### src/rtl/raid5_pkg.sv
// Shared types and constants for the RAID5 3-card stripe write path.
package raid5_pkg;

  typedef logic [1:0] sd_id_t;

  localparam int NUM_SD              = 3;
  localparam int WORDS_PER_BLOCK_DEF = 128;

  typedef enum logic [1:0] {
    IDLE  = 2'd0,
    RUN   = 2'd1,
    DRAIN = 2'd2
  } state_t;

  // Rotation index walks 0,1,2,0,... one step per completed stripe.
  function automatic logic [1:0] next_rot(input logic [1:0] r);
    return (r == 2'(NUM_SD - 1)) ? 2'd0 : r + 2'd1;
  endfunction

endpackage

### src/rtl/raid5_rot_map.sv
// Left-symmetric RAID5 card assignment for 3 cards: rotation index -> card IDs.
module raid5_rot_map
  import raid5_pkg::*;
(
  input  logic [1:0] rot_i,
  output sd_id_t     sram1sd_o,
  output sd_id_t     sram2sd_o,
  output sd_id_t     parity_sd_o
);

  // Parity card is 2-r; data cards follow it cyclically. Index 3 falls back to r=0.
  always_comb begin
    sram1sd_o   = 2'd0;
    sram2sd_o   = 2'd1;
    parity_sd_o = 2'd2;
    case (rot_i)
      2'd1: begin
        sram1sd_o   = 2'd2;
        sram2sd_o   = 2'd0;
        parity_sd_o = 2'd1;
      end
      2'd2: begin
        sram1sd_o   = 2'd1;
        sram2sd_o   = 2'd2;
        parity_sd_o = 2'd0;
      end
      default: ;
    endcase
  end

endmodule

### src/rtl/raid5_stripe_parity.sv
// Registers SRAM word pairs with their XOR parity and per-stripe rotating SD card IDs.
module raid5_stripe_parity
  import raid5_pkg::*;
#(
  parameter int WORDS_PER_BLOCK = WORDS_PER_BLOCK_DEF,
  parameter int CNT_W           = 8
) (
  input  logic        clk,
  input  logic        n_rst,
  input  logic        start,
  input  logic [15:0] num_stripes,
  input  logic        in_valid,
  output logic        in_ready,
  input  logic [31:0] sram1_in,
  input  logic [31:0] sram2_in,
  output logic        out_valid,
  input  logic        out_ready,
  output logic [31:0] sram1,
  output logic [31:0] sram2,
  output logic [31:0] parity,
  output logic [1:0]  sram1sd,
  output logic [1:0]  sram2sd,
  output logic        stripe_done,
  output logic        busy,
  output logic        xfer_done,
  output logic [1:0]  dbg_state,
  output logic [1:0]  dbg_parity_sd
);

  // Handshakes: a transfer happens on a rising clk edge where valid && ready.
  // valid never depends on ready; the payload is held stable while valid && !ready.

  localparam logic [CNT_W-1:0] LAST_WORD = CNT_W'(WORDS_PER_BLOCK - 1);

  state_t           state_q, state_d;
  logic [15:0]      stripes_q, stripes_d;
  logic [15:0]      stripe_cnt_q, stripe_cnt_d;
  logic [CNT_W-1:0] word_cnt_q, word_cnt_d;
  logic [1:0]       rot_q, rot_d;
  logic [31:0]      s1_q, s1_d, s2_q, s2_d, par_q, par_d;
  sd_id_t           sd1_q, sd1_d, sd2_q, sd2_d;
  logic             last_q, last_d, final_q, final_d;
  logic             ov_q, ov_d;
  logic             sdone_q, sdone_d, xdone_q, xdone_d;

  sd_id_t map_sd1, map_sd2, map_psd;
  logic   handshake, accept, last_word, last_stripe;

  raid5_rot_map u_rot_map (
    .rot_i       (rot_q),
    .sram1sd_o   (map_sd1),
    .sram2sd_o   (map_sd2),
    .parity_sd_o (map_psd)
  );

  assign handshake   = ov_q && out_ready;
  assign in_ready    = (state_q == RUN) && (!ov_q || out_ready);
  assign accept      = in_valid && in_ready;
  assign last_word   = (word_cnt_q == LAST_WORD);
  assign last_stripe = (stripe_cnt_q == stripes_q - 16'd1);

  always_comb begin
    state_d      = state_q;
    stripes_d    = stripes_q;
    stripe_cnt_d = stripe_cnt_q;
    word_cnt_d   = word_cnt_q;
    rot_d        = rot_q;
    s1_d         = s1_q;
    s2_d         = s2_q;
    par_d        = par_q;
    sd1_d        = sd1_q;
    sd2_d        = sd2_q;
    last_d       = last_q;
    final_d      = final_q;
    ov_d         = ov_q;
    sdone_d      = handshake && last_q;
    xdone_d      = handshake && final_q;

    case (state_q)
      IDLE: begin
        if (start) begin
          if (num_stripes != 16'd0) begin
            stripes_d    = num_stripes;
            stripe_cnt_d = 16'd0;
            word_cnt_d   = '0;
            rot_d        = 2'd0;
            state_d      = RUN;
          end else begin
            xdone_d = 1'b1;
          end
        end
      end
      RUN:     if (accept && last_word && last_stripe) state_d = DRAIN;
      DRAIN:   if (handshake && final_q) state_d = IDLE;
      default: state_d = IDLE;
    endcase

    // IDs travel with each word so a stalled last word keeps its stripe's mapping.
    if (accept) begin
      s1_d    = sram1_in;
      s2_d    = sram2_in;
      par_d   = sram1_in ^ sram2_in;
      sd1_d   = map_sd1;
      sd2_d   = map_sd2;
      last_d  = last_word;
      final_d = last_word && last_stripe;
      ov_d    = 1'b1;
      if (last_word) begin
        word_cnt_d   = '0;
        rot_d        = next_rot(rot_q);
        stripe_cnt_d = stripe_cnt_q + 16'd1;
      end else begin
        word_cnt_d = word_cnt_q + CNT_W'(1);
      end
    end else if (out_ready) begin
      ov_d = 1'b0;
    end
  end

  always_ff @(posedge clk or negedge n_rst) begin
    if (!n_rst) begin
      state_q      <= IDLE;
      stripes_q    <= 16'd0;
      stripe_cnt_q <= 16'd0;
      word_cnt_q   <= '0;
      rot_q        <= 2'd0;
      s1_q         <= 32'd0;
      s2_q         <= 32'd0;
      par_q        <= 32'd0;
      sd1_q        <= 2'd0;
      sd2_q        <= 2'd1;
      last_q       <= 1'b0;
      final_q      <= 1'b0;
      ov_q         <= 1'b0;
      sdone_q      <= 1'b0;
      xdone_q      <= 1'b0;
    end else begin
      state_q      <= state_d;
      stripes_q    <= stripes_d;
      stripe_cnt_q <= stripe_cnt_d;
      word_cnt_q   <= word_cnt_d;
      rot_q        <= rot_d;
      s1_q         <= s1_d;
      s2_q         <= s2_d;
      par_q        <= par_d;
      sd1_q        <= sd1_d;
      sd2_q        <= sd2_d;
      last_q       <= last_d;
      final_q      <= final_d;
      ov_q         <= ov_d;
      sdone_q      <= sdone_d;
      xdone_q      <= xdone_d;
    end
  end

  assign out_valid     = ov_q;
  assign sram1         = s1_q;
  assign sram2         = s2_q;
  assign parity        = par_q;
  assign sram1sd       = sd1_q;
  assign sram2sd       = sd2_q;
  assign stripe_done   = sdone_q;
  assign xfer_done     = xdone_q;
  assign busy          = (state_q != IDLE);
  assign dbg_state     = state_q;
  assign dbg_parity_sd = map_psd;

endmodule

### config.mk
export PLATFORM = ihp-sg13g2
export DESIGN_NAME = raid5_stripe_parity
export DESIGN_NICKNAME = d
export VERILOG_FILES = /design/src/rtl/raid5_pkg.sv /design/src/rtl/raid5_rot_map.sv /design/src/rtl/raid5_stripe_parity.sv
export SDC_FILE = /design/constraint.sdc
export NUM_CORES = 1
export LEC_CHECK = 0
export ABC_AREA = 1
export BUFFER_PORTS_ARGS = -buffer_cell sg13g2_buf_2
export CAP_MARGIN = 5
export CELL_PAD_IN_SITES_DETAIL_PLACEMENT = 2
export CELL_PAD_IN_SITES_GLOBAL_PLACEMENT = 2
export CORE_ASPECT_RATIO = 0.75
export CORE_MARGIN = 35
export CORE_UTILIZATION = 38
export CTS_BUF_LIST = sg13g2_buf_8
export DETAILED_ROUTE_END_ITERATION = 8
export PLACE_DENSITY = 0.87
export SETUP_SLACK_MARGIN = 0.05
export SYNTH_ARGS = -nofsm -noshare
export SYNTH_HDL_FRONTEND = slang
export SYNTH_SLANG_ARGS = --single-unit
### constraint.sdc
create_clock -name clk -period 4.9 [get_ports clk]
set_clock_uncertainty 0.05 [all_clocks]
set_input_delay 0.735 -clock clk [delete_from_list [all_inputs] [get_ports clk]]
set_output_delay 0.735 -clock clk [all_outputs]
set_load 0.005 [all_outputs]
==> results of run 1 <==
power groups by stage:
| stage | combinational (mW) | clock, mW | sequential, mW |
|---|---|---|---|
| 3_3_place_gp | 0.531 | 0 | 2.03 |
| 4_1_cts | 0.558 | 1.14 | 2.03 |
| 5_1_grt | 0.607 | 1.20 | 2.05 |
| 3_5_place_dp | 0.549 | 0 | 2.04 |
| 6_report | 0.548 | 1.13 | 2.03 |
| 2_1_floorplan | 0.249 | 0 | 2.02 |
routing by layer:
layer,track usage,wire length (µm),vias to the layer above
Metal5,0,0,-
Metal4,0,281,0
Metal3,0.123,16300,46
Metal2,0.168,18200,2660
Metal1,-,-,2871
cells by family (layout without fill, tap and decap cells):
kind of cell | after synthesis | count (layout) | share of synthesized area
xor+xnor | 29 | 29 | 0.0348
compound gates | 106 | 106 | 0.0815
mux | 48 | 48 | 0.0720
flops | 148 | 148 | 0.600
buf+inv | 93 | 377 | 0.0455
simple gates | 242 | 242 | 0.167
sequential cells by signal, summed over array words and instances, names as in the netlist, 2 cells and up:
signal	count
stripe_cnt_q	16
sram1sd	2
sram1	32
sram2	32
word_cnt_q	8
stripes_q	16
rot_q	2
parity	32
dbg_state	2
tightest hold or removal path: cells and delay by family, from the launching register on:
| kind | cells | cell delay [ns] |
|---|---|---|
| simple gates | 1 | 0.04 |
| compound gates | 1 | 0.04 |
| flops | 1 | 0.17 |
cells in the mapped netlist (14+ instances only):
cell      count  area [µm²]
mux2_1       48         871
nand2_1     103         748
nand3_1      21         191
nor2_1       51         370
o21ai_1      65         590
inv_1        70         381
buf_1        22         160
nor3_1       14         127
a21oi_1      33         299
xnor2_1      28         406
dfrbpq_1    148        7250
cell type report:
cell class,count,share of cell area
Sequential cell,148,0.475
Multi-Input combinational cell,425,0.281
Inverter,70,0.0249
Timing Repair Buffer,246,0.140
Clock buffer,49,0.0756
Clock inverter,12,0.00428
stage by stage:
step / instance area (µm²) / utilization / hold WS (ns)
floorplan: 12100 / - / 0.217
global placement: 14100 / 0.452 / 0.226
detailed placement: 14100 / 0.452 / 0.233
CTS: 15300 / 0.491 / 0.241
global route: 15300 / 0.491 / 0.253
finish: 15300 / 0.491 / 0.238
path summary, 6_finish.rpt:
path                                          startpoint                         end  cells after the start
worst max-delay path                           out_ready  stripe_cnt_q[11]$_DFF_PN0_                     18
worst min-delay path               parity[1]$_DFFE_PN0P_       parity[1]$_DFFE_PN0P_                      2
worst max register to register  dbg_state[1]$_DFFE_PN0P_  stripe_cnt_q[11]$_DFF_PN0_                     17
worst min register to register     parity[1]$_DFFE_PN0P_       parity[1]$_DFFE_PN0P_                      2
max in group asynchronous                          n_rst        sram1[2]$_DFFE_PN0P_                      6
min in group asynchronous                          n_rst      parity[16]$_DFFE_PN0P_                      1
==> run summary, run 1 <==
The flow ran to the end, but the final reports show violations. The checks that failed: max-fanout violations. The logs give 0.872 for the worst slew slack as a fraction of its limit and 0.547 for the share of power burned in registers.

Across the whole layout, storage elements account for 7250 µm². The cell at the root of the clock tree is buf_8. Setup violations remaining at the end of the flow were counted as 0. The tools report the clock sink total as 148.

The insertion delay to the later sink of the worst-skew pair was 0.31 ns. During placement, the flow inserted port buffers numbering 193. At the end of routability-driven placement, the weighted congestion stood at 0.603. After clock tree synthesis, the clock-pin slew on the worst setup and hold paths is 0.03 ns. The routed via count divided by cell count works out to 5.87.

The maximum fanout along the worst path came out at 8. The synthesized netlist contains 27 unique library cells. Relative contribution of the clock network to total power: 0.305.

The count of standard-cell rows came out at 40. Post-placement worst setup slack: 2.16 ns. Each instance of the synthesized netlist takes up on average 18.2 µm².

The tools report the wire length of the first global-routing pass as 50,000 µm. In this design, the stage delay of the slowest critical-path cell is 0.22 ns. The least setup slack across all paths after layout was 2.50 ns. Internal power comes to 2.92 mW. The combinational group share of total power was 0.148; the flop and latch count out of synthesis was 148. The switching share of power was 0.213; the final critical-path share of the clock period was 0.490.

In this run the deepest clock path goes through 3 buffers. The final max-slew violation count was 0; the iteration count of the initial detailed-routing pass was 4. The effective utilization at floorplan is 0.388, and the worst path required time is 5.04 ns. The logs give 1 for the number of warnings reported in the yosys synthesis log and 62,000 µm² for the die outline area. The most numerous cell type found on the critical path is nor2_2.

Max-fanout violation count: 1. The design draws 3.72 mW. The footprint of the multi-input gates was 4290 µm². The library cell used most frequently in the layout, excluding fill and tap cells, is buf_2. The post-CTS setup buffer count came out at 0. TritonCTS built the clock tree. The setup check on the worst reg-to-reg path leaves a slack of 2.66 ns.

The tools report the startpoint kind of the worst setup timing path as an input port. STA classifies the critical path endpoint as a flip-flop. Max-cap violations in this run came to 0.

Detailed placement finished with a half-perimeter wire length of 27,800 µm. The library cells used most frequently in the layout, excluding fill and tap cells, are buf_2 (193), dfrbpq_1 (148), nand2_1 (103). For this design the ratio of total power to cell area is 243 nW/µm².

Clock tree synthesis inserted a total of 49 buffers. When the netlist entered floorplanning its net count stood at 751. Ratio of cells with drive above 1 in the final layout: 0.278.

Via count of the first global-routing pass: 6,240. Dividing the detail-routed wire length by the instance count gives 36.6 µm. The path class of the tightest hold or removal check is flip-flop to flip-flop. The routed design has 34,800 µm of wire.

The analysis attributes to net switching a power of 0.791 mW. The count of boundary I/O pins was 194. Pin count of the biggest net entering global routing: 17. The post-detailed-route DRC marker count was 0; the antenna cell count was 0. From synthesis to final layout, the design area changed by 26.4%. At the end of the flow, the number of nets in the layout was 1,025.

For this design, the slowest cell found on the critical path is nor2b_2. Summed over all cells, the static leakage comes to 1070 nW. Timing would allow up to 416 MHz. Final sum of negative setup slack: 0 ns. The critical path arrival is 2.54 ns, and the count of endpoints failing hold in the final timing report is 0. From left edge to right edge, the die measures 276 µm. Synthesis produced 666 cells. The remaining antenna violation count came out at 0.

Grouping stages by cell kind, the critical path spends the most delay in simple AND/OR/NAND/NOR gates. The final critical delay including setup and external delays was 2.40 ns. The worst-case IR drop observed on VDD is 4170 µV.

The signal on the critical path passes through buf_2 > nor2b_1 > nor2_2 > nand2_1 > buf_1 > nor2_1 > nor2b_2 > nand2_2 > nor2_2 > nand3_1 > nor2_2 > nand2_2 > nor2_2 > nand2_2 > nor2_2 > nand2_2 > nor2_2 > a21oi_2. The run gives 0 as the number of buffers added to fix hold violations after cts. Path type of the worst setup path: input port to flip-flop.

The logs give 0.600 for the fraction of the yosys area taken by sequential cells and 12,100 µm² for the synthesized cell area. Setup repair after global routing left no endpoint under its margin. The number of standard cells in the layout, taps in and fillers out was 950.

The tools report the core outline area as 31,100 µm². After filler insertion, the fill cell instance count of the layout stands at 1,948. The tap cell count was 0; the overall global routing resource usage was 0.0719.

The die height works out to 224 µm. In this run, placement finished with an instance count of 889. The primary flip-flop cell chosen by synthesis mapping was dfrbpq_1. The pin slew with the least headroom to its limit is 0.320 ns, and the number of H-tree levels is 5.

Post-CTS repair changed the size of 0 cells. The initial antenna violation count is 0. After global routing the overflow that remains totals 0. Detailed-route via count: 5,577. The number of buffer and inverter instances along the worst setup path came out at 2. The tools report the first-iteration detailed-routing DRC count as 152.
Note: power is estimated with default switching activity, not from simulation.
==> run 2, diff against run 1 <==
- CORE_UTILIZATION: 38 -> 36
- PLACE_DENSITY: 0.87 -> 0.83
- clock period: 4.9 -> 2.3 ns (I/O delays scaled with it)
==> run 2 against run 1 <==
The run still ends with max-fanout violations unresolved. Sequential share of layout area fell by 0.35 points. Clock power rose by 110%. Cell count rose by 1.5%. Largest cell class unchanged. Critical path depth fell by 3. Largest power group unchanged. Setup slack got worse by 2.2 ns. Critical path type is now flip-flop to flip-flop. Combinational power rose by 110%.
==> run summary, run 2 (synthesis results as in run 1) <==
The flow ran to the end, but the final reports show violations. The final reports fail on max-fanout violations. Worst hold endpoint: parity[24]$_DFFE_PN0P_.

Number of standard cells in the layout, taps in and fillers out: 964 (+1.5%). The maximum ir drop on the vdd rail was 6240 µV (+50%); the overall global routing resource usage was 0.0698 (-0.00211). The post-detailed-route DRC marker count is 0 (unchanged). The detailed placement HPWL is 27,900 µm (+0.32%), and the area of placed instances is 14,100 µm² (+0.50%). The pin slew with the least headroom to its limit is 0.308 ns (-0.0117 ns), and the antenna cell count is 0 (unchanged).

The detailed-route wire length per cell is 36.0 µm (-1.7%). The library cells used most frequently in the layout, excluding fill and tap cells, are buf_2 (196), dfrbpq_1 (148), nand2_1 (103). The floorplan die width was 282 µm (+2.0%); the insertion delay to the later sink of the worst-skew pair was 0.31 ns (about the same). Clock sink total: 148 (unchanged).

For this design, the slowest cell found on the critical path is nand4_1. The post-placement worst setup slack is 0.189 ns (-1.97 ns), and the final sum of negative setup slack is 0 ns (unchanged). The die height was 229 µm (+1.9%).

The final design instance area without fill was 15,400 µm² (+0.75%); the number of H-tree levels was 5 (unchanged). Setup repair after global routing left no endpoint under its margin. The worst slew slack as a fraction of its limit came out at 0.877 (+0.00468). The logs give 0 (unchanged) for the number of buffers added to fix hold violations after cts and 49 (unchanged) for the number of buffers inserted during clock tree synthesis. The origin of the critical flop-to-flop path was word_cnt_q[0]$_DFFE_PN0P_.

The tools report the tap cell count as 0 (unchanged). For the relative contribution of the clock network to total power, the log shows 0.305 (about the same). The final critical-path share of the clock period is 0.880.

The combinational group share of total power was 0.147 (about the same). The path class of the tightest hold or removal check is input port to flip-flop. The count of endpoints failing hold in the final timing report came out at 0 (unchanged). The worst hold margin is 0.144 ns (-0.0935 ns). The wire length of the first global-routing pass is 50,200 µm (+0.52%).

The run gives 0 (unchanged) as the final max-slew violation count. The switching share of power is 0.212 (-0.00125). TritonCTS built the clock tree.

The maximum fanout along the worst path works out to 5 (-3). The remaining global-route overflow is 0 (unchanged), and the remaining antenna violation count is 0 (unchanged). The worst path required time came out at 2.44 ns (-2.60 ns). The via count of the first global-routing pass came out at 6,275 (+0.56%). The routed via count divided by cell count is 5.76 (-1.8%). Delay of the slowest cell on the worst path: 0.26 ns (+0.04 ns). The tools report the final weighted congestion in routability-driven placement as 0.605 (+0.20%). The initial antenna violation count was 0 (unchanged); the critical path arrival was 2.16 ns (-0.38 ns). The number of cells on the worst hold path came out at 2 (unchanged). The detailed-route via count was 5,555 (-0.39%); the final critical delay including setup and external delays was 2.02 ns.

The final count of negative-setup-slack endpoints came out at 0 (unchanged). The count of standard-cell rows is 41 (+2.5%). The logs give 4 (unchanged) for the iteration count of the initial detailed-routing pass and 0.28 ns (-2.38 ns) for the setup slack of the worst register-to-register path. The startpoint kind of the worst setup timing path was a flip-flop. The worst setup path startpoint was word_cnt_q[0]$_DFFE_PN0P_. The terminus of the critical flop-to-flop path is stripe_cnt_q[11]$_DFF_PN0_.

For the effective utilization at floorplan, the log shows 0.369 (-0.0189). The run gives 1.67 mW (+110%) as the reported net switching power. The run gives 0.276 ns (-2.22 ns) as the least setup slack across all paths after layout. The share of power burned in registers is 0.548 (about the same). The logs give 0 (unchanged) for the number of violations of the max-capacitance limit and 0.470 (-0.0204) for the final core utilization. The area added between synthesis and finish was 27.3%; the peak clock frequency supported by timing was 494 MHz. The clock edge transition at the registers on the reported setup and hold paths was 0.03 ns (about the same).

The run gives 64,400 µm² (+4.0%) as the die outline area. The cell at the root of the clock tree is buf_8. The count of boundary I/O pins was 194 (unchanged).

The number of port buffers is 193 (unchanged), and the instance count after placement with tap cells included is 898 (+1.0%). By startpoint and endpoint, the worst setup path is classified as flip-flop to flip-flop. The final wirelength is 34,700 µm (-0.25%), and the internal power consumption is 6.23 mW (+110%). The tools report the max-fanout violation count as 1 (unchanged). For the maximum clock insertion buffer count, the log shows 3 (unchanged). The core outline area is 32,700 µm² (+5.1%). The pin count of the biggest net entering global routing is 17 (unchanged). The launch point of the worst hold path is sram2_in[24]. The tools report the leakage power as 1170 nW (+9.1%). The tools report the type of destination of the critical path as a flip-flop. The tools report the final net count as 1,039 (+1.4%).

The ratio of cells with drive above 1 in the final layout is 0.278 (about the same). The ratio of total power to cell area was 514 nW/µm² (+110%); the depth of the worst register-to-register path was 15 (-2). The run gives 170 (+12%) as the first-iteration detailed-routing DRC count. The most frequent standard cell in the layout excluding fill and tap cells is buf_2. Walking the worst path, the cells encountered are nand2_2 > nor3_2 > nand4_1 > nor2b_2 > nand2_2 > nor2_2 > nand3_1 > nor2_2 > nand2_2 > nor2_2 > nand2_2 > nor2_2 > nand2_2 > nor2_2 > a21oi_2.

The tools report the total power after layout as 7.91 mW (+110%).
-- run 2: layout make-up --
cell class | instances | area, µm²
clock buffer | 49 | 1160
clock inverter | 12 | 65.3
fill | 2039 | 17300
inverter | 70 | 381
multi-input combinational | 425 | 4300
sequential | 148 | 7250
timing repair buffer | 260 | 2240
-- run 2: worst max path at each step --
| stage | endpoint | slack [ns] |
|---|---|---|
| final | stripe_cnt_q[11]$_DFF_PN0_ | 0.28 |
| after global routing | stripe_cnt_q[11]$_DFF_PN0_ | 0.06 |
| after CTS | stripe_cnt_q[11]$_DFF_PN0_ | 0.21 |
| after detailed placement | stripe_cnt_q[11]$_DFF_PN0_ | 0.19 |
| after global placement | stripe_cnt_q[11]$_DFF_PN0_ | 0.37 |
| after floorplan | stripe_cnt_q[11]$_DFF_PN0_ | 0.56 |
-- run 2: power groups by stage --
stage	clock [mW]	combinational, mW	sequential (mW)
after CTS	2.45	1.19	4.33
final	2.41	1.16	4.33
after global routing	2.57	1.30	4.37
after floorplan	0	0.531	4.31
after detailed placement	0	1.17	4.35
after global placement	0	1.14	4.33
-- run 2: timing repair --
action | in CTS | in global routing
gates resized for setup | 0 | 1
setup endpoints to repair | 0 | 3
setup buffers | 0 | 5
-- run 2: metal layers --
metal / routed length [µm] / GRT usage / vias to the layer above
Metal1: - / - / 2904
Metal4: 47 / 0 / 0
Metal2: 17900 / 0.161 / 2634
Metal3: 16700 / 0.122 / 17
Metal5: 0 / 0 / -
-- run 2: critical path: cells and delay by family, from the launching register on --
kind / cells / cell delay [ns]
AOI/OAI and AO/OA: 1 / 0.03
and+or+nand+nor: 14 / 1.61
DFF: 1 / 0.21
==> run 3, diff against run 2 <==
- CORE_MARGIN: 35 -> not set
- CORE_UTILIZATION: 36 -> 38
- PLACE_DENSITY: 0.83 -> 0.87
- clock period: 2.3 -> 2.5 ns (I/O delays scaled with it)
==> run 3 against run 2 <==
The run still ends with max-fanout violations unresolved. Die area decreased by 29%. Critical path depth unchanged. Fmax decreased by 4.1%. Cell count fell by 1.1%. Worst hold slack better by 0.034 ns. Flip-flop and latch count did not move. Non-clock buffer count is 11 lower. Combinational power fell by 9%. Sequential share of layout area is 0.27 points higher. Wire length decreased by 7.2%.
==> run summary, run 3 (synthesis results as in run 1) <==
The run gives 15,300 µm² (-0.58%) as the final design instance area without fill. The detailed-route via count was 5,614 (+1.1%); the first-iteration detailed-routing DRC count was 222 (+31%). Peak clock frequency supported by timing: 474 MHz (-4.1%). The overall global routing resource usage was 0.0945 (+0.0247). The logs give 0.306 (about the same) for the relative contribution of the clock network to total power and 0 (unchanged) for the number of violations of the max-capacitance limit.

The run gives 48,900 µm (-2.7%) as the wire length of the first global-routing pass. The max-fanout violation count came out at 1 (unchanged). The library cells used most frequently in the layout, excluding fill and tap cells, are buf_2 (195), dfrbpq_1 (148), nand2_1 (103).

Compared with the post-synthesis result, the final layout area differs by 26.6%. The worst path required time was 2.64 ns (+0.20 ns); the pin count of the biggest net entering global routing was 17 (unchanged). The die height is 189 µm (-17%).

The checks that failed: max-fanout violations. The routed via count divided by cell count was 5.89 (+2.2%); the ratio of cells with drive above 1 in the final layout was 0.279 (+0.00111). Traced cell by cell, the critical path runs through nand2_2 > nor3_2 > nand4_1 > nor2b_2 > nand2_2 > nor2_2 > nand3_1 > nor2_2 > nand2_2 > nor2_2 > nand2_2 > nor2_2 > nand2_2 > nor2_2 > a21oi_2. The tools report the combinational group share of total power as 0.145 (-0.002). The worst setup path is captured at a flip-flop.

The switching share of power works out to 0.211 (-0.000455). The count of endpoints failing hold in the final timing report is 0 (unchanged). Count of boundary I/O pins: 194 (unchanged). The pin slew with the least headroom to its limit is 0.338 ns (+0.0296 ns), and the total Metal4 wirelength after detailed routing is 209 µm (+340%). The insertion delay to the later sink of the worst-skew pair was 0.31 ns (about the same); the number of port buffers was 193 (unchanged). The effective utilization at floorplan was 0.389 (+0.0199). The core outline area came out at 31,100 µm² (-5.1%). Length of routed wiring on Metal2: 17,500 µm (-2.0%). The path type of the worst setup path was flip-flop to flip-flop. The final wirelength is 32,200 µm (-7.2%). The remaining antenna violation count was 0 (unchanged); the number of buffers added to fix hold violations after cts was 0 (unchanged).

The number of buffer and inverter instances along the worst setup path is 0 (unchanged). The run finished, with violations left. The number of H-tree levels was 5 (unchanged); the remaining global-route overflow was 0 (unchanged).

The ratio of total power to cell area works out to 475 nW/µm² (-7.6%). The tools report the via count of the first global-routing pass as 6,192 (-1.3%). The final critical-path share of the clock period was 0.844 (-0.0360). The clock edge transition at the registers on the reported setup and hold paths was 0.03 ns (about the same). The tools report the share of power burned in registers as 0.549 (about the same). Floorplan die width: 241 µm (-14%). The internal power consumption came out at 5.73 mW (-8.0%). The run gives 14,100 µm² (-0.32%) as the area of placed instances. In this design, the largest share of critical-path delay is due to simple AND/OR/NAND/NOR gates. The detailed placement HPWL was 24,600 µm (-12%). The maximum fanout along the worst path is 7 (+2).

Leaving out fill and tap cells, the most frequent cell in the layout is buf_2. The final critical delay including setup and external delays was 2.11 ns (+0.0860 ns). For this design, the slowest cell found on the critical path is nand4_1. The root buffer cell chosen for the clock tree is buf_8.

TritonCTS built the clock tree. The delay of the slowest cell on the worst path is 0.24 ns (-0.02 ns). The maximum clock insertion buffer count was 3 (unchanged).

The die outline area was 45,700 µm² (-29%). The run gives 0 (unchanged) as the final max-slew violation count. The tools report the post-detailed-route DRC marker count as 0 (unchanged).

Worst slew slack as a fraction of its limit: 0.865 (-0.0118). Critical path arrival: 2.25 ns (+0.09 ns). The run gives 0 (unchanged) as the quantity of gates resized following cts.

Path category of the worst min-delay check: input port to flip-flop. For the number of buffers inserted during clock tree synthesis, the log shows 49 (unchanged). The tools report the initial antenna violation count as 0 (unchanged). The final weighted congestion in routability-driven placement was 0.517 (-14%); the antenna cell count was 0 (unchanged).

The logs give 14,400 µm (-14%) for the sum of Metal3 wire segment lengths after detailed routing and 148 (unchanged) for the clock sink total. STA classifies the critical path startpoint as a flip-flop. The tools report the tap cell count as 0 (unchanged).

The final count of negative-setup-slack endpoints is 0 (unchanged), and the leakage power is 1070 nW (-8.6%). The final net count is 1,028 (-1.1%), and the post-CTS setup buffer count is 0 (unchanged). Final sum of negative setup slack: 0 ns (unchanged).

The maximum ir drop on the vdd rail was 9800 µV (+57%); the total power after layout was 7.27 mW (-8.1%). The detailed-route wire length per cell is 33.8 µm (-6.1%). The iteration count of the initial detailed-routing pass is 4 (unchanged), and the reported net switching power is 1.53 mW (-8.3%).

Setup repair after global routing left no endpoint under its margin. Count of standard-cell rows: 40 (-2.4%).
-- run 3: cell types whose count changed in the layout (fill, tap and decap cells not counted) --
cell    before  now
buf_1       64   54
nor3_2       5    4
buf_2      196  195
nor3_1      13   14
-- run 3: per-stage QoR --
stage	instances	util	hold WS [ns]	worst slack (ns)
3_5_place_dp	892	0.453	0.232	0.418
4_1_cts	953	0.493	0.157	0.382
3_3_place_gp	892	0.453	0.227	0.505
5_1_grt	953	0.493	0.136	0.174
6_report	953	0.493	0.178	0.390
2_1_floorplan	666	-	0.217	0.726
-- run 3: area by class of cell --
cell class                      count  area (µm²)
Clock buffer                       49        1160
Clock inverter                     12        65.3
Fill cell                        1930       15800
Inverter                           70         381
Multi-Input combinational cell    425        4290
Sequential cell                   148        7250
Timing Repair Buffer              249        2160
-- run 3: worst paths after layout --
path                       slack, ns                       from                    endpoint  cells past startpoint
max                             0.39  word_cnt_q[0]$_DFFE_PN0P_  stripe_cnt_q[11]$_DFF_PN0_                     15
min                             0.18               sram2_in[21]      parity[21]$_DFFE_PN0P_                      2
max reg2reg                     0.39  word_cnt_q[0]$_DFFE_PN0P_  stripe_cnt_q[11]$_DFF_PN0_                     15
min reg2reg                     0.25     parity[12]$_DFFE_PN0P_      parity[12]$_DFFE_PN0P_                      2
max in group asynchronous       1.39                      n_rst        sram2[5]$_DFFE_PN0P_                      4
min in group asynchronous       0.27                      n_rst      sram2sd[0]$_DFFE_PN1P_                      1
-- run 3: worst reg2reg max path, stage by stage (launching register included) --
cell	delay [ns]
dfrbpq_1	0.21
nand2_2	0.10
nor3_2	0.12
nand4_1	0.24
nor2b_2	0.24
nand2_2	0.11
nor2_2	0.12
nand3_1	0.13
nor2_2	0.10
nand2_2	0.07
nor2_2	0.11
nand2_2	0.08
nor2_2	0.10
nand2_2	0.09
nor2_2	0.07
a21oi_2	0.04
-- run 3: power groups by stage --
| stage | combinational [mW] | clock [mW] | sequential [mW] |
|---|---|---|---|
| global placement | 0.997 | 0 | 3.99 |
| global route | 1.17 | 2.37 | 4.03 |
| finish | 1.05 | 2.23 | 3.99 |
| floorplan | 0.489 | 0 | 3.96 |
| CTS | 1.06 | 2.25 | 3.99 |
| detailed placement | 1.04 | 0 | 4.00 |
-- run 3: layer usage --
metal | vias up | share of wire | GRT usage
Metal4 | 4 | 0.0065 | 0
Metal2 | 2678 | 0.54 | 0.234
Metal3 | 57 | 0.45 | 0.153
Metal5 | - | 0.00065 | 0
Metal1 | 2875 | - | -
